==> config.mk <==
export PLATFORM = ihp-sg13g2
export DESIGN_NAME = leaf_stream_bridge
export DESIGN_NICKNAME = d
export VERILOG_FILES = /design/src/rtl/leaf_stream_bridge.sv
export SDC_FILE = /design/constraint.sdc
export NUM_CORES = 1
export LEC_CHECK = 0
export ABC_AREA = 0
export BUFFER_PORTS_ARGS = -buffer_cell sg13g2_buf_2
export CAP_MARGIN = 20
export CORE_ASPECT_RATIO = 1.1
export CORE_MARGIN = 25
export CORE_UTILIZATION = 55
export DETAILED_ROUTE_END_ITERATION = 7
export GPL_TIMING_DRIVEN = 0
export PLACE_DENSITY = 0.89
export SKIP_CTS_REPAIR_TIMING = 1
export SLEW_MARGIN = 20
export SYNTH_ARGS = -nofsm -noshare
export SYNTH_HDL_FRONTEND = slang
export SYNTH_SLANG_ARGS = --single-unit
==> constraint.sdc <==
create_clock -name clk_user -period 2 [get_ports clk_user]
set_input_delay 0.6 -clock clk_user [delete_from_list [all_inputs] [get_ports clk_user]]
set_output_delay 0.6 -clock clk_user [all_outputs]
set_load 0.1 [all_outputs]
==> src/rtl/leaf_stream_bridge.sv <==
// Buffered ap_vld/ap_ack stream bridge between the leaf interface and an HLS kernel, plus kernel start sequencing.
// Optional per-channel delivered-word counters are enabled with LEAF_STREAM_BRIDGE_STATS_EN.

module leaf_stream_fifo #(
    parameter int PAYLOAD_BITS    = 32,
    parameter int FIFO_DEPTH_BITS = 2
) (
    input  logic                       clk_user,
    input  logic                       reset_n,
    input  logic [PAYLOAD_BITS-1:0]    wr_data,
    input  logic                       wr_vld,
    output logic                       wr_ack,
    output logic [PAYLOAD_BITS-1:0]    rd_data,
    output logic                       rd_vld,
    input  logic                       rd_ack,
`ifdef LEAF_STREAM_BRIDGE_STATS_EN
    output logic [31:0]                xfer_count,
`endif
    output logic [FIFO_DEPTH_BITS:0]   fill
);
    localparam logic [FIFO_DEPTH_BITS:0] DEPTH = {1'b1, {FIFO_DEPTH_BITS{1'b0}}};

    logic [PAYLOAD_BITS-1:0]    mem [2**FIFO_DEPTH_BITS];
    logic [FIFO_DEPTH_BITS-1:0] wr_ptr;
    logic [FIFO_DEPTH_BITS-1:0] rd_ptr;
    logic                       push;
    logic                       pop;

    // Full is judged on registered fill only, so a same-cycle pop never frees a slot for the writer.
    assign wr_ack  = reset_n & wr_vld & (fill != DEPTH);
    assign rd_vld  = (fill != '0);
    assign rd_data = mem[rd_ptr];
    assign push    = wr_ack;
    assign pop     = rd_vld & rd_ack;

    always_ff @(posedge clk_user) begin
        if (push) begin
            mem[wr_ptr] <= wr_data;
        end
    end

    always_ff @(posedge clk_user) begin
        if (!reset_n) begin
            wr_ptr <= '0;
            rd_ptr <= '0;
            fill   <= '0;
        end else begin
            if (push) begin
                wr_ptr <= wr_ptr + FIFO_DEPTH_BITS'(1);
            end
            if (pop) begin
                rd_ptr <= rd_ptr + FIFO_DEPTH_BITS'(1);
            end
            case ({push, pop})
                2'b10:   fill <= fill + (FIFO_DEPTH_BITS+1)'(1);
                2'b01:   fill <= fill - (FIFO_DEPTH_BITS+1)'(1);
                default: fill <= fill;
            endcase
        end
    end

`ifdef LEAF_STREAM_BRIDGE_STATS_EN
    always_ff @(posedge clk_user) begin
        if (!reset_n) begin
            xfer_count <= '0;
        end else if (pop) begin
            xfer_count <= xfer_count + 32'd1;
        end
    end
`endif

endmodule

// state   | meaning
// ST_WAIT | counting down START_DELAY cycles after reset release, ap_start low
// ST_RUN  | kernel started, ap_start held high until the next reset
module leaf_stream_bridge #(
    parameter int PAYLOAD_BITS    = 32,
    parameter int NUM_IN_PORTS    = 2,
    parameter int NUM_OUT_PORTS   = 2,
    parameter int FIFO_DEPTH_BITS = 2,
    parameter int START_DELAY     = 4
) (
    input  logic                                       clk_user,
    input  logic                                       reset_n,
    input  logic [NUM_IN_PORTS*PAYLOAD_BITS-1:0]       dout_leaf_interface2user,
    input  logic [NUM_IN_PORTS-1:0]                    vld_interface2user,
    output logic [NUM_IN_PORTS-1:0]                    ack_user2interface,
    output logic [NUM_IN_PORTS*PAYLOAD_BITS-1:0]       kernel_in_data,
    output logic [NUM_IN_PORTS-1:0]                    kernel_in_vld,
    input  logic [NUM_IN_PORTS-1:0]                    kernel_in_ack,
    input  logic [NUM_OUT_PORTS*PAYLOAD_BITS-1:0]      kernel_out_data,
    input  logic [NUM_OUT_PORTS-1:0]                   kernel_out_vld,
    output logic [NUM_OUT_PORTS-1:0]                   kernel_out_ack,
    output logic [NUM_OUT_PORTS*PAYLOAD_BITS-1:0]      din_leaf_user2interface,
    output logic [NUM_OUT_PORTS-1:0]                   vld_user2interface,
    input  logic [NUM_OUT_PORTS-1:0]                   ack_interface2user,
    output logic                                       ap_start,
`ifdef LEAF_STREAM_BRIDGE_STATS_EN
    output logic [(NUM_IN_PORTS+NUM_OUT_PORTS)*32-1:0] xfer_count,
`endif
    output logic [NUM_IN_PORTS*(FIFO_DEPTH_BITS+1)-1:0]  in_fill,
    output logic [NUM_OUT_PORTS*(FIFO_DEPTH_BITS+1)-1:0] out_fill
);
    localparam int FB = FIFO_DEPTH_BITS + 1;

    typedef enum logic {ST_WAIT, ST_RUN} start_state_t;

    start_state_t state;
    logic [7:0]   delay_cnt;

    for (genvar k = 0; k < NUM_IN_PORTS; k++) begin : g_in
        leaf_stream_fifo #(
            .PAYLOAD_BITS    (PAYLOAD_BITS),
            .FIFO_DEPTH_BITS (FIFO_DEPTH_BITS)
        ) u_fifo (
            .clk_user   (clk_user),
            .reset_n    (reset_n),
            .wr_data    (dout_leaf_interface2user[k*PAYLOAD_BITS +: PAYLOAD_BITS]),
            .wr_vld     (vld_interface2user[k]),
            .wr_ack     (ack_user2interface[k]),
            .rd_data    (kernel_in_data[k*PAYLOAD_BITS +: PAYLOAD_BITS]),
            .rd_vld     (kernel_in_vld[k]),
            .rd_ack     (kernel_in_ack[k]),
`ifdef LEAF_STREAM_BRIDGE_STATS_EN
            .xfer_count (xfer_count[k*32 +: 32]),
`endif
            .fill       (in_fill[k*FB +: FB])
        );
    end

    for (genvar k = 0; k < NUM_OUT_PORTS; k++) begin : g_out
        leaf_stream_fifo #(
            .PAYLOAD_BITS    (PAYLOAD_BITS),
            .FIFO_DEPTH_BITS (FIFO_DEPTH_BITS)
        ) u_fifo (
            .clk_user   (clk_user),
            .reset_n    (reset_n),
            .wr_data    (kernel_out_data[k*PAYLOAD_BITS +: PAYLOAD_BITS]),
            .wr_vld     (kernel_out_vld[k]),
            .wr_ack     (kernel_out_ack[k]),
            .rd_data    (din_leaf_user2interface[k*PAYLOAD_BITS +: PAYLOAD_BITS]),
            .rd_vld     (vld_user2interface[k]),
            .rd_ack     (ack_interface2user[k]),
`ifdef LEAF_STREAM_BRIDGE_STATS_EN
            .xfer_count (xfer_count[(NUM_IN_PORTS+k)*32 +: 32]),
`endif
            .fill       (out_fill[k*FB +: FB])
        );
    end

    // The terminal-count cycle itself moves to RUN, so START_DELAY = 0 starts on the first free-running edge.
    always_ff @(posedge clk_user) begin
        if (!reset_n) begin
            state     <= ST_WAIT;
            delay_cnt <= 8'(START_DELAY);
            ap_start  <= 1'b0;
        end else begin
            case (state)
                ST_WAIT: begin
                    if (delay_cnt == 8'd0) begin
                        state    <= ST_RUN;
                        ap_start <= 1'b1;
                    end else begin
                        delay_cnt <= delay_cnt - 8'd1;
                    end
                end
                ST_RUN: begin
                    ap_start <= 1'b1;
                end
            endcase
        end
    end

endmodule

==> ihp-sg13g2_excerpts/config.mk <==
# From ihp-sg13g2/config.mk (excerpt)
# A value set with ?= is a default, which the design's own settings replace.
export DONT_USE_CELLS += \
sg13g2_lgcp_1 \
sg13g2_sighold \
sg13g2_slgcp_1 \
sg13g2_dfrbp_2
export MIN_ROUTING_LAYER    ?= Metal2
export MAX_ROUTING_LAYER    ?= Metal5
==> ihp-sg13g2_excerpts/tech.lef <==
# From ihp-sg13g2/lef/sg13g2_tech.lef (excerpt)
LAYER Metal2
  TYPE ROUTING ;
  DIRECTION VERTICAL ;
  PITCH 0.48 ;
  WIDTH 0.20 ;
END Metal2
LAYER Metal3
  TYPE ROUTING ;
  DIRECTION HORIZONTAL ;
  PITCH 0.42 ;
  WIDTH 0.20 ;
END Metal3
LAYER Metal4
  TYPE ROUTING ;
  DIRECTION VERTICAL ;
  PITCH 0.48 ;
  WIDTH 0.20 ;
END Metal4
LAYER Metal5
  TYPE ROUTING ;
  DIRECTION HORIZONTAL ;
  PITCH 0.42 ;
  WIDTH 0.20 ;
END Metal5
# From ihp-sg13g2/lef/sg13g2_stdcell.lef (excerpt)
SITE CoreSite
  CLASS CORE ;
  SIZE 0.48 BY 3.78 ;
END CoreSite
==> ihp-sg13g2_excerpts/setRC.tcl <==
# From ihp-sg13g2/setRC.tcl (excerpt)
# Resistance in kohm and capacitance in pF, per um of wire. Final timing uses extracted values instead.
set_layer_rc -layer Metal2 -resistance 2.53519E-03 -capacitance 1.69121E-04
set_layer_rc -layer Metal3 -resistance 1.54329E-03 -capacitance 1.82832E-04
set_layer_rc -layer Metal4 -resistance 6.31424E-04 -capacitance 1.66454E-04
set_layer_rc -layer Metal5 -resistance 6.84051E-04 -capacitance 8.57431E-05
set_wire_rc -signal -resistance 2.07259E-03 -capacitance 1.73072E-04
set_wire_rc -clock -resistance 2.48603E-03 -capacitance 1.44812E-04
==> ihp-sg13g2_excerpts/cells.lib <==
/* An excerpt, not the whole library; the values are those that the flow read. Cells: for some kinds
   of gate, the type with the most instances after synthesis (run 1). It also covers part of the
   worst setup path after layout (run 1). Some of that path's arcs have their delay table, with only
   the index points near the path's slews and loads. Where several tables fit an arc's edges, the
   slowest sets its delay; tables that set no delay on this path are left out. Everything else is
   left out. */
/* ihp-sg13g2/lib/sg13g2_stdcell_typ_1p20V_25C.lib */
library (sg13g2_stdcell_typ_1p20V_25C) {
  delay_model : table_lookup;
  capacitive_load_unit (1,pf);
  leakage_power_unit : "1pW";
  time_unit : "1ns";
  voltage_unit : "1V";
  nom_temperature : 25;
  nom_voltage : 1.2;
  operating_conditions (sg13g2_stdcell_typ_1p20V_25C) {
    process : 1;
    temperature : 25;
    voltage : 1.2;
  }
  lu_table_template (TIMING_DELAY_7x7ds1) {
    variable_1 : input_net_transition;
    variable_2 : total_output_net_capacitance;
  }
  cell (sg13g2_buf_1) {
    area : 7.2576;
    cell_leakage_power : 110.317;
    pin (X) {
      direction : "output";
      function : "A";
    }
    pin (A) {
      direction : "input";
      capacitance : 0.00226339;
    }
  }
  cell (sg13g2_buf_2) {
    area : 9.072;
    pin (X) {
      direction : "output";
      function : "A";
      timing () {
        related_pin : "A";
        timing_sense : positive_unate;
        timing_type : combinational;
        cell_rise (TIMING_DELAY_7x7ds1) {
          index_1 ("0.0186, 0.0966, 0.174");
          index_2 ("0.001, 0.0468");
          values ( \
            "0.0560683, 0.126202", \
            "0.0935084, 0.164723", \
            "0.117733, 0.190429" \
          );
        }
      }
    }
    pin (A) {
      direction : "input";
      capacitance : 0.00261926;
    }
  }
  cell (sg13g2_buf_4) {
    area : 14.5152;
    pin (X) {
      direction : "output";
      function : "A";
      timing () {
        related_pin : "A";
        timing_sense : positive_unate;
        timing_type : combinational;
        cell_fall (TIMING_DELAY_7x7ds1) {
          index_1 ("0.0966, 0.174, 0.3294");
          index_2 ("0.001, 0.0936, 0.156");
          values ( \
            "0.0998451, 0.165055, 0.200625", \
            "0.124525, 0.191821, 0.227359", \
            "0.159644, 0.231784, 0.267445" \
          );
        }
      }
    }
    pin (A) {
      direction : "input";
      capacitance : 0.00370215;
    }
  }
  cell (sg13g2_buf_8) {
    area : 23.5872;
    pin (X) {
      direction : "output";
      function : "A";
      timing () {
        related_pin : "A";
        timing_sense : positive_unate;
        timing_type : combinational;
        cell_rise (TIMING_DELAY_7x7ds1) {
          index_1 ("0.0966, 0.174, 0.3294");
          index_2 ("0.001, 0.1872");
          values ( \
            "0.0936785, 0.167695", \
            "0.118276, 0.194256", \
            "0.153844, 0.234287" \
          );
        }
      }
    }
    pin (A) {
      direction : "input";
      capacitance : 0.00856578;
    }
  }
  cell (sg13g2_dfrbpq_1) {
    area : 48.9888;
    cell_leakage_power : 510.516;
    pin (Q) {
      direction : "output";
      function : "IQ";
    }
    pin (CLK) {
      direction : "input";
      capacitance : 0.00276968;
    }
    pin (D) {
      direction : "input";
      capacitance : 0.00141962;
    }
    pin (RESET_B) {
      direction : "input";
      capacitance : 0.00508666;
    }
    ff (IQ,IQN) {
      clear : "RESET_B'";
      clocked_on : "CLK";
      next_state : "D";
    }
  }
  cell (sg13g2_dfrbpq_2) {
    area : 50.8032;
    pin (Q) {
      direction : "output";
      function : "IQ";
      timing () {
        related_pin : "CLK";
        timing_sense : non_unate;
        timing_type : rising_edge;
        cell_rise (TIMING_DELAY_7x7ds1) {
          index_1 ("0.0186, 0.0966");
          index_2 ("0.001, 0.0468, 0.078");
          values ( \
            "0.167479, 0.239245, 0.282804", \
            "0.205028, 0.276785, 0.320311" \
          );
        }
      }
    }
    pin (CLK) {
      direction : "input";
      capacitance : 0.00277906;
    }
    pin (D) {
      direction : "input";
      capacitance : 0.00142328;
    }
    pin (RESET_B) {
      direction : "input";
      capacitance : 0.00513072;
    }
    ff (IQ,IQN) {
      clear : "RESET_B'";
      clocked_on : "CLK";
      next_state : "D";
    }
  }
  cell (sg13g2_mux2_1) {
    area : 18.144;
    cell_leakage_power : 246.339;
    pin (X) {
      direction : "output";
      function : "(!S*A0)+(S*A1)";
    }
    pin (A0) {
      direction : "input";
      capacitance : 0.00278055;
    }
    pin (A1) {
      direction : "input";
      capacitance : 0.00288461;
    }
    pin (S) {
      direction : "input";
      capacitance : 0.00505031;
    }
  }
  cell (sg13g2_mux4_1) {
    area : 38.1024;
    pin (X) {
      direction : "output";
      function : "(A0*(!S0*!S1))+(A1*(S0*!S1))+(A2*(!S0*S1))+(A3*(S0*S1))";
      timing () {
        related_pin : "S0";
        timing_sense : negative_unate;
        timing_type : combinational;
        when : "(A2 * !A3 * S1)";
        cell_fall (TIMING_DELAY_7x7ds1) {
          index_1 ("0.0186, 0.0966");
          index_2 ("0.001, 0.0234");
          values ( \
            "0.194835, 0.275779", \
            "0.234428, 0.315231" \
          );
        }
      }
    }
    pin (A0) {
      direction : "input";
      capacitance : 0.0027824;
    }
    pin (A1) {
      direction : "input";
      capacitance : 0.00275974;
    }
    pin (A2) {
      direction : "input";
      capacitance : 0.00278105;
    }
    pin (A3) {
      direction : "input";
      capacitance : 0.00284281;
    }
    pin (S0) {
      direction : "input";
      capacitance : 0.00824878;
    }
    pin (S1) {
      direction : "input";
      capacitance : 0.00501805;
    }
  }
  cell (sg13g2_nand2_1) {
    area : 7.2576;
    cell_leakage_power : 81.2456;
    pin (Y) {
      direction : "output";
      function : "!(A*B)";
    }
    pin (A) {
      direction : "input";
      capacitance : 0.00288593;
    }
    pin (B) {
      direction : "input";
      capacitance : 0.00297812;
    }
  }
  cell (sg13g2_nor2_1) {
    area : 7.2576;
    cell_leakage_power : 82.9235;
    pin (Y) {
      direction : "output";
      function : "!(A+B)";
    }
    pin (A) {
      direction : "input";
      capacitance : 0.00304068;
    }
    pin (B) {
      direction : "input";
      capacitance : 0.00291906;
    }
  }
}
Yosys cells after proc, flatten, opt, wreduce, memory -nomap -nowiden. Memory sizes are Yosys's and may differ from the RTL's. A register that Yosys moved wholly into a read port is not among the register bits. Cells that the tools add are included. W data, S select, Z words.

Reduce and logical (&&, ||, !) cells: 10. Equality and inequality tests: 13. Add/sub/neg operators: 17. Muxes and demuxes: 24. Bitwise operators: 14.

Operators by type and width (count): $pmux W3 S2 (4); $add A2 B1 Y2 const B (8); $mux W2 (8); $add A3 B1 Y3 const B (4); $and A1 B1 Y1 (12); $ne A3 B3 Y1 const B (4); $reduce_bool A3 Y1 (4); $sub A3 B1 Y3 const B (4); $mux W1 (11); $eq A2 B1 Y1 const B (4); $eq A2 B2 Y1 const B (4); $logic_not A8 Y1 (1); $reduce_bool A2 Y1 (4); $sub A8 B1 Y8 const B (1); $ne A2 B2 Y1 const B (1); $not A1 Y1 (2); $pmux W1 S2 (1); $reduce_and A2 Y1 (1).

RAM bits: 512. Memories kept: 4. Bits in registers: 38. Logic and storage cells: 97. Output and inout port bits: 149.

Memory list: g_in[0].u_fifo.mem (words 4, bits a word 32, read ports 1, clocked after memory_dff 1, wr ports 1, line 23) `logic [PAYLOAD_BITS-1:0] mem [2**FIFO_DEPTH_BITS];`; g_in[1].u_fifo.mem (words 4, bits a word 32, read ports 1, clocked after memory_dff 1, wr ports 1, line 23); g_out[0].u_fifo.mem (words 4, bits a word 32, read ports 1, clocked after memory_dff 1, wr ports 1, line 23); g_out[1].u_fifo.mem (words 4, bits a word 32, read ports 1, clocked after memory_dff 1, wr ports 1, line 23).

Depth between registers and ports, before layout. Gate-level depths: netlist (run 1).

Word-level depth: 4. Depth in mapped cells: 8. Mapped depth without buffers: 4.

Modules after synthesis. From an unflattened synthesis (run 1), not the netlist that was laid out.

Cell total of the unflattened synthesis: 1555. Area total of the unflattened synthesis: 45249.2 um2.

By module, submodules not included: leaf_stream_fifo (cells each 375, instances 4, seq. area each 6711.5 um2, area an instance 11078.7 um2); leaf_stream_bridge (cells each 55, instances 1, seq. area each 489.9 um2, area an instance 934.4 um2).

Least setup slack after synthesis (run 1). Ideal clock, no wire load.

Path kind: input-to-output. Start point: in reset_n. End point: out ack_user2interface[1]. Arrival: 1.441 ns. Buffers on the path: 5. Stages: 7. Setup slack: -0.041 ns. Path through: buf_2 > inv_1 > buf_2 > buf_2 > buf_2 > nor2_1 > buf_1.

Cells in the longest elaborated chain, start to end: 2.

Ends and longest elaborated chain: start, declared (line 85) `input logic reset_n,`; $and A1 B1 Y1 (2 in series) (line 30) `assign wr_ack = reset_n & wr_vld & (fill != DEPTH);`; end, declared (line 88) `output logic [NUM_IN_PORTS-1:0] ack_user2interface,`.

No other way between the ends.

Use of the excerpt's cells after synthesis (run 1).
Cells by type: dfrbpq_1 (count 558, area of all instances 27335.8 um2); mux2_1 (count 514, area of all instances 9326.0 um2); mux4_1 (count 128, area of all instances 4877.1 um2); buf_1 (count 43, area of all instances 312.1 um2); buf_8 (count 33, area of all instances 778.4 um2); nor2_1 (count 32, area of all instances 232.2 um2); buf_2 (count 31, area of all instances 281.2 um2); nand2_1 (count 21, area of all instances 152.4 um2); buf_4 (count 17, area of all instances 246.8 um2); other types (28) (count 193, area of all instances 2973.7 um2); total (count 1570, area of all instances 46515.7 um2).

Slew, load and delay along the final worst setup path (run 1). Loads are pin plus wire capacitance. Wire resistance can move a delay away from a plain table lookup.

Path kind: reg-to-output. Clock arrival at the launching flip-flop: 0.3237 ns.

Arc by arc: dfrbpq_2 (timing arc CLK -> Q, transitions rise -> rise, wire delay to the input 0.0000 ns, input transition 0.0254 ns, load 0.0526 pF, cell delay 0.2502 ns); buf_2 (timing arc A -> X, transitions rise -> rise, wire delay to the input 0.0002 ns, input transition 0.1137 ns, load 0.0461 pF, cell delay 0.1690 ns); buf_8 (timing arc A -> X, transitions rise -> rise, wire delay to the input 0.0006 ns, input transition 0.1025 ns, load 0.1140 pF, cell delay 0.1396 ns); mux4_1 (timing arc S0 -> X, transitions rise -> fall, wire delay to the input 0.0026 ns, input transition 0.0700 ns, load 0.0226 pF, cell delay 0.2984 ns); buf_4 (timing arc A -> X, transitions fall -> fall, wire delay to the input 0.0009 ns, input transition 0.1012 ns, load 0.1092 pF, cell delay 0.1732 ns).

Arrival: 1.3620 ns. Required time: 1.4000 ns. Setup slack: 0.0380 ns.

==> results of run 1 <==
==> logic make-up after synthesis <==
logic type / share of synthesized area, %
AOI/OAI and AO/OA: 1.00
buffers and inverters: 6.35
xor gates and xnor gates: 0.406
DFF: 58.8
muxes: 30.5
other: 0.0156
and+or+nand+nor: 2.93
==> placed cells by master, fill, tap and decap left out, drive strengths merged, types with 7 or more instances in the layout <==
cell type and count:
nand4 14, dfrbpq 558, tiehi 558, o21ai 19, mux4 128, nand3 18
and2 7, a21oi 19, mux2 514, buf 606, or4 7, xor2 8
inv 19, nand2 21, nor2b 13, nor2 32
==> where the power goes <==
group	internal (mW)	switching, mW	total (mW)
sequential	19.0	1.18	20.2
clock	7.04	3.47	10.5
combinational	3.17	4.51	7.68
==> cells in the mapped netlist, types with 4 or more instances <==
cell | count | area (µm²)
inv_2 | 6 | 43.5
buf_1 | 43 | 312
or3_1 | 5 | 63.5
xnor2_1 | 5 | 72.6
inv_1 | 12 | 65.3
nand3_1 | 18 | 163
a21oi_1 | 15 | 136
mux4_1 | 128 | 4880
xor2_1 | 8 | 116
nor2b_1 | 10 | 90.7
buf_2 | 31 | 281
or4_1 | 7 | 102
buf_4 | 17 | 247
buf_8 | 33 | 778
o21ai_1 | 19 | 172
and4_1 | 4 | 58.1
a21oi_2 | 4 | 58.1
or2_1 | 4 | 36.3
nand2_1 | 21 | 152
nand4_1 | 14 | 152
buf_16 | 27 | 1220
and2_1 | 7 | 63.5
nor2_1 | 32 | 232
dfrbpq_1 | 558 | 27300
mux2_1 | 514 | 9330
==> path summary, 6_finish.rpt <==
check	to	slack, ns	depth (start not counted)
max reg2reg	g_in[0].u_fifo.mem[3][9]$_DFFE_PP_	0.31	10
min	delay_cnt[7]$_SDFFE_PN0P_	0.30	2
min reg2reg	delay_cnt[7]$_SDFFE_PN0P_	0.30	2
max	kernel_in_data[32]	0.04	4
==> metal layers <==
layer / GRT usage, % / share of wire [%] / vias up / routed length [µm]
Metal5: 0 / 0.021 / - / 21
Metal4: 0.0435 / 2.1 / 4 / 2060
Metal3: 16.5 / 44 / 291 / 43100
Metal2: 25.4 / 54 / 7775 / 53700
Metal1: - / - / 7821 / -
==> metrics by stage <==
| step | instance area, µm² | setup TNS (ns) | power, mW | hold slack, ns |
|---|---|---|---|---|
| floorplan | 50600 | 0 | 25.7 | 0.266 |
| global placement | 53100 | -1.14 | 27.0 | 0.277 |
| detailed placement | 53700 | -26.80 | 27.3 | 0.292 |
| CTS | 58100 | -44.95 | 37.9 | 0.299 |
| global route | 59300 | -0.242 | 39.3 | 0.319 |
| finish | 59300 | 0 | 38.4 | 0.299 |
==> registers in the layout, summed over array words and instances (netlist names), named ones only <==
signal and count:
g_in.u_fifo.mem 256, g_in.u_fifo.wr_ptr 4, ap_start 1, g_out.u_fifo.mem 256, g_in.u_fifo.fill 6, g_out.u_fifo.rd_ptr 4
delay_cnt 8, g_in.u_fifo.rd_ptr 4, g_out.u_fifo.fill 6, state 1, g_out.u_fifo.wr_ptr 4
==> worst register-to-register path: cells and delay by family, from the launching register on <==
family / cells / stage delay, ns
compound gates: 1 / 0.09
buf+inv: 6 / 0.78
flops: 1 / 0.19
mux: 1 / 0.25
simple gates: 2 / 0.24
==> cell type report <==
cell class / instances / area [µm²] / share of cell area (%)
flip-flops and latches: 558 / 27300 / 46.1
multi-input cells: 842 / 16200 / 27.4
clock buffers: 97 / 4400 / 7.42
repair buffers: 367 / 4130 / 6.97
tie cells: 558 / 4050 / 6.83
clock inverters: 1 / 7.26 / 0.0122
plain buffers: 142 / 2990 / 5.04
inverters: 18 / 122 / 0.205
==> reports/metrics.csv, run 1 <==
stage,metric,value,unit
global_route,first-pass GRT wire length,138,mm
sta,"Hold Vio Cnt, Final",0,
placement,DPL Wire Length,66.2,mm
yosys,Netlist Area Pre-Place,0.0465,mm²
yosys,Mapped Avg Cell Area,29.6,µm²
yosys,cells after synthesis,1570,
final_layout,Nets,2712,
clock_tree,Bufs on Longest Clock Path,3,
final_layout,Layout area overhead,27.4,%
global_route,initial antenna violation count,1,
worst_setup_path,CP Max Fanout,8,
placement,port bufs,277,
floorplan,Die X-Extent,327,µm
run,MaxCap Viol Count,0,
sta,Final Cycle Share,98.1,%
floorplan,Die ar.,0.116,mm²
global_route,largest net degree at the start of global routing,17,
run_status,status,finished with violations,
detailed_routing,routed wire length,98.9,mm
min_path,hold_sp,delay_cnt[7]$_SDFFE_PN0P_,
sta,Tightest Pin Transition,0.330,ns
final_layout,diodes inserted,0,
clock_tree,CTS clock-pin slew for the worst setup and hold paths,0.03,ns
global_route,final global-route overflow total,0,
floorplan,core area,0.0836,mm²
worst_setup_path,crit-path cells,buf_2 > buf_8 > mux4_1 > buf_4,
yosys,post-synthesis sequential area ratio,58.8,%
detailed_routing,post-DR vias/cell,6.15,
sta,Peak Freq,510,MHz
worst_setup_path,Max stage delay on crit path,0.30,ns
detailed_routing,Initial DRT Pass Iterations,4,
yosys,post-synthesis cell type count,37,
final_layout,share of cells above drive strength 1,21.3,%
floorplan,Die H,355,µm
placement,"worst slack, placed",-0.925,ns
sta,Max-slew headroom,86.8,%
power_and_ir_drop,Lkg Pwr,2130,nW
detailed_routing,Post-DRT Antenna Nets,0,
yosys,"Top FF cell, synth",dfrbpq_1,
worst_setup_path,"Req. time, crit path",1.40,ns
placement,gpl congestion,0.567,
worst_setup_path,"Buf+Inv Stages, Crit Path",3,
power_and_ir_drop,Max IR drop VDD,0.0161,V
sta,max-fanout violation count,1,
min_path,Min-Delay Path Class,reg -> reg,
sta,Pins Over Slew Limit,0,
global_route,number of global-route vias before repair,17200,
worst_setup_path,WS Path Type,reg -> out,
power_and_ir_drop,Cell Pwr Density,648,mW/mm²
run_status,failing checks,max-fanout violations,
yosys,Seq cells post-synth,558,
floorplan,# Taps,0,
floorplan,Initial Utilization,55.6,%
final_layout,fill count,2992,
worst_setup_path,Crit Reg-Reg Startpoint,g_in[0].u_fifo.fill[1]$_SDFFE_PN0P_,
clock_tree,clock latency on the worst-skew pair,0.33,ns
floorplan,I/O Pins,287,
global_route,Tot GR Track Use,10.3,%
detailed_routing,via count,15900,
floorplan,Core Rows,80,
sta,clk_skew,0.00713,ns
clock_tree,CTS tree,built,
detailed_routing,Iter 0 DRT Violations,912,
sta,post-route minimum period,1.96,ns
worst_setup_path,worst endpoint data arrival time,1.36,ns
final_layout,final core utilization,70.9,%
clock_tree,CTS buffer count,87,
sta,final worst slack,0.0380,ns
worst_setup_path,Slowest cell on crit path,mux4_1,
detailed_routing,WL/cell,38.3,µm
sta,final setup vio count,0,
worst_setup_path,Worst setup SP type,flip-flop,
clock_tree,CTS root buf,buf_16,
yosys,YS warnings,1,
clock_tree,CTS H-Tree Depth,4,
placement,Placed Cells,2487,
detailed_routing,drt drc,0,
worst_setup_path,CP Capture Type,output pin,
worst_setup_path,Top Family by Delay on Critical Path,buffers and inverters,
final_layout,post-route insts no fill,2583,
clock_tree,clock sinks,558,
(Power assumes the default switching activity.)
==> run 2: changes to the inputs <==
SETUP_SLACK_MARGIN = 0.05   (was unset)
==> run 2 against run 1 <==
  * The run still ends with max-fanout violations unresolved
  * Routed wire length is 2.4% higher
  * Power is 0.57% higher
  * Non-clock buffer count is 8 higher
  * Sequential power hardly changed
  * Clock skew is 0.00063 ns higher
  * Via count is 2.0% higher
  * Critical path depth is 7 higher
  * Clock-buffer cell count stayed put
  * Design area is 0.71% higher
  * First-iteration DRC count is 6.7% higher
  * Critical path type is now in -> out
  * Largest cell class unchanged
==> reports/metrics.csv, run 2 (synthesis gave the netlist of run 1 again) <==
stage,metric,value,unit,change
sta,post-route minimum period,1.97,ns,+0.00514 ns
sta,setup tns final,0,ns,unchanged
final_layout,post-route cell area,0.0597,mm²,+0.71%
power_and_ir_drop,Max IR drop VDD,0.0123,V,-23%
sta,max-fanout violation count,1,,unchanged
worst_setup_path,"Req. time, crit path",1.40,ns,about the same
detailed_routing,top sig layer,Metal5,,
clock_tree,Bufs on Longest Clock Path,3,,unchanged
detailed_routing,Metal4 wire len,2.54,mm,+23%
clock_tree,CTS buffer count,87,,unchanged
clock_tree,CTS H-Tree Depth,4,,unchanged
run_status,failing checks,max-fanout violations,,
detailed_routing,Post-DRT Antenna Nets,0,,unchanged
floorplan,Core Rows,80,,unchanged
detailed_routing,Metal3 Wirelength,42.9,mm,-0.38%
clock_tree,CTS clock-pin slew for the worst setup and hold paths,0.02,ns,about the same
placement,area post-placement,0.0537,mm²,about the same
floorplan,Die H,355,µm,unchanged
sta,Tightest Pin Transition,0.332,ns,+0.00228 ns
clock_tree,CTS root buf,buf_16,,
sta,Peak Freq,508,MHz,-0.26%
sta,Max-slew headroom,86.7,%,-0.091 points
sta,"Hold Vio Cnt, Final",0,,unchanged
min_path,Min-Delay Path Class,reg -> reg,,
sta,RSZ-0062 raised after global routing,true,,
clock_tree,CTS tree,built,,
worst_setup_path,worst endpoint data arrival time,1.37,ns,about the same
worst_setup_path,CP Capture Type,output pin,,
floorplan,core area,0.0836,mm²,unchanged
min_path,Worst Hold Path Cells,2,,unchanged
detailed_routing,post-DR vias/cell,6.25,,+1.6%
run,MaxCap Viol Count,0,,unchanged
detailed_routing,Iter 0 DRT Violations,973,,+6.7%
global_route,final global-route overflow total,0,,unchanged
global_route,first-pass GRT wire length,136,mm,-1.6%
floorplan,Die ar.,0.116,mm²,unchanged
clock_tree,clock latency on the worst-skew pair,0.33,ns,about the same
final_layout,diodes inserted,0,,unchanged
power_and_ir_drop,Pwr Total,38.6,mW,+0.57%
floorplan,Initial Utilization,55.6,%,unchanged
detailed_routing,WL/cell,39.1,µm,+2.1%
worst_setup_path,Worst setup SP type,primary input,,
placement,port bufs,277,,unchanged
global_route,largest net degree at the start of global routing,17,,unchanged
detailed_routing,drt drc,0,,unchanged
detailed_routing,via count,16200,,+2.0%
detailed_routing,WL Metal2,55.8,mm,+3.9%
sta,Final Cycle Share,98.4,%,+0.26 points
floorplan,# Taps,0,,unchanged
sta,clk_skew,0.00775,ns,+0.000625 ns
worst_setup_path,WS Path Type,in -> out,,
global_route,initial antenna violation count,0,,-1
sta,final setup vio count,0,,unchanged
final_layout,"commonest non-fill, non-tap cells in the layout","tiehi (558), dfrbpq_1 (551), mux2_1 (514)",,
placement,DPL Wire Length,66.4,mm,+0.26%
worst_setup_path,CP Max Fanout,8,,unchanged
final_layout,biggest regs,"g_in.u_fifo.mem: 256 flops, g_out.u_fifo.mem: 256 flops, delay_cnt: 8 flops",,
global_route,Tot GR Track Use,10.1,%,-0.21 points
final_layout,share of cells above drive strength 1,21.6,%,+0.24 points
global_route,number of global-route vias before repair,17100,,-0.80%
run_status,status,finished with violations,,
clock_tree,clock sinks,558,,unchanged
final_layout,"leading cell type in the layout, fill and taps excluded",tiehi,,
sta,Pins Over Slew Limit,0,,unchanged
final_layout,Nets,2720,,+0.29%
placement,gpl congestion,0.568,,+0.16%
worst_setup_path,Reg2Reg Depth,10,,unchanged
floorplan,Die X-Extent,327,µm,unchanged
power_and_ir_drop,Cell Pwr Density,647,mW/mm²,-0.14%
sta,Hold WS,0.295,ns,-0.00445 ns
power_and_ir_drop,Lkg Pwr,2120,nW,-0.50%
detailed_routing,routed wire length,101,mm,+2.4%
detailed_routing,Initial DRT Pass Iterations,5,,+1
final_layout,Layout area overhead,28.3,%,
floorplan,I/O Pins,287,,unchanged
[run 2: cell types whose count changed in the layout (fill, tap and decap cells not counted), sizes merged]
cell / previous run / this run
buf: 606 / 614
[run 2: worst max-delay path, cell delays in order]
cell and delay (ns):
buf_16 0.06, inv_8 0.02, buf_16 0.07, buf_16 0.07
buf_16 0.07, buf_16 0.07, buf_16 0.07, buf_16 0.08
nor2_2 0.08, buf_8 0.10, buf_16 0.08
[run 2: area by class of cell]
cell class              count  area [µm²]
plain buffers             143        3150
clock buffers              97        4400
clock inverters             1        7.26
fillers                  2913       23900
inverters                  18         122
multi-input cells         842       16200
flip-flops and latches    558       27300
tie cells                 558        4050
repair buffers            374        4380
[run 2: final timing paths]
kind                                             from                                 end  slack [ns]
setup reg to reg  g_in[0].u_fifo.fill[1]$_SDFFE_PN0P_  g_in[0].u_fifo.mem[2][4]$_DFFE_PP_        0.31
setup / recovery                              reset_n                   kernel_out_ack[0]        0.03
hold / removal              delay_cnt[7]$_SDFFE_PN0P_           delay_cnt[7]$_SDFFE_PN0P_        0.29
hold reg to reg             delay_cnt[7]$_SDFFE_PN0P_           delay_cnt[7]$_SDFFE_PN0P_        0.29
[run 2: power by group]
group | switching, mW | internal (mW)
Combinational | 4.55 | 3.27
Clock | 3.53 | 7.04
Sequential | 1.20 | 19.0
[run 2: metal layers]
metal | vias to the layer above | global-route usage (%)
Metal5 | - | 0
Metal4 | 2 | 0.112
Metal3 | 356 | 16.1
Metal2 | 8007 | 24.9
Metal1 | 7836 | -
[run 2: per-stage QoR]
stage	std cells	utilization [%]	setup slack [ns]
floorplan	2127	-	0.0822
global placement	2404	63.5	-0.327
detailed placement	2487	64.2	-0.885
CTS	2585	69.5	-0.898
global route	2591	71.4	-0.0225
finish	2591	71.4	0.0328
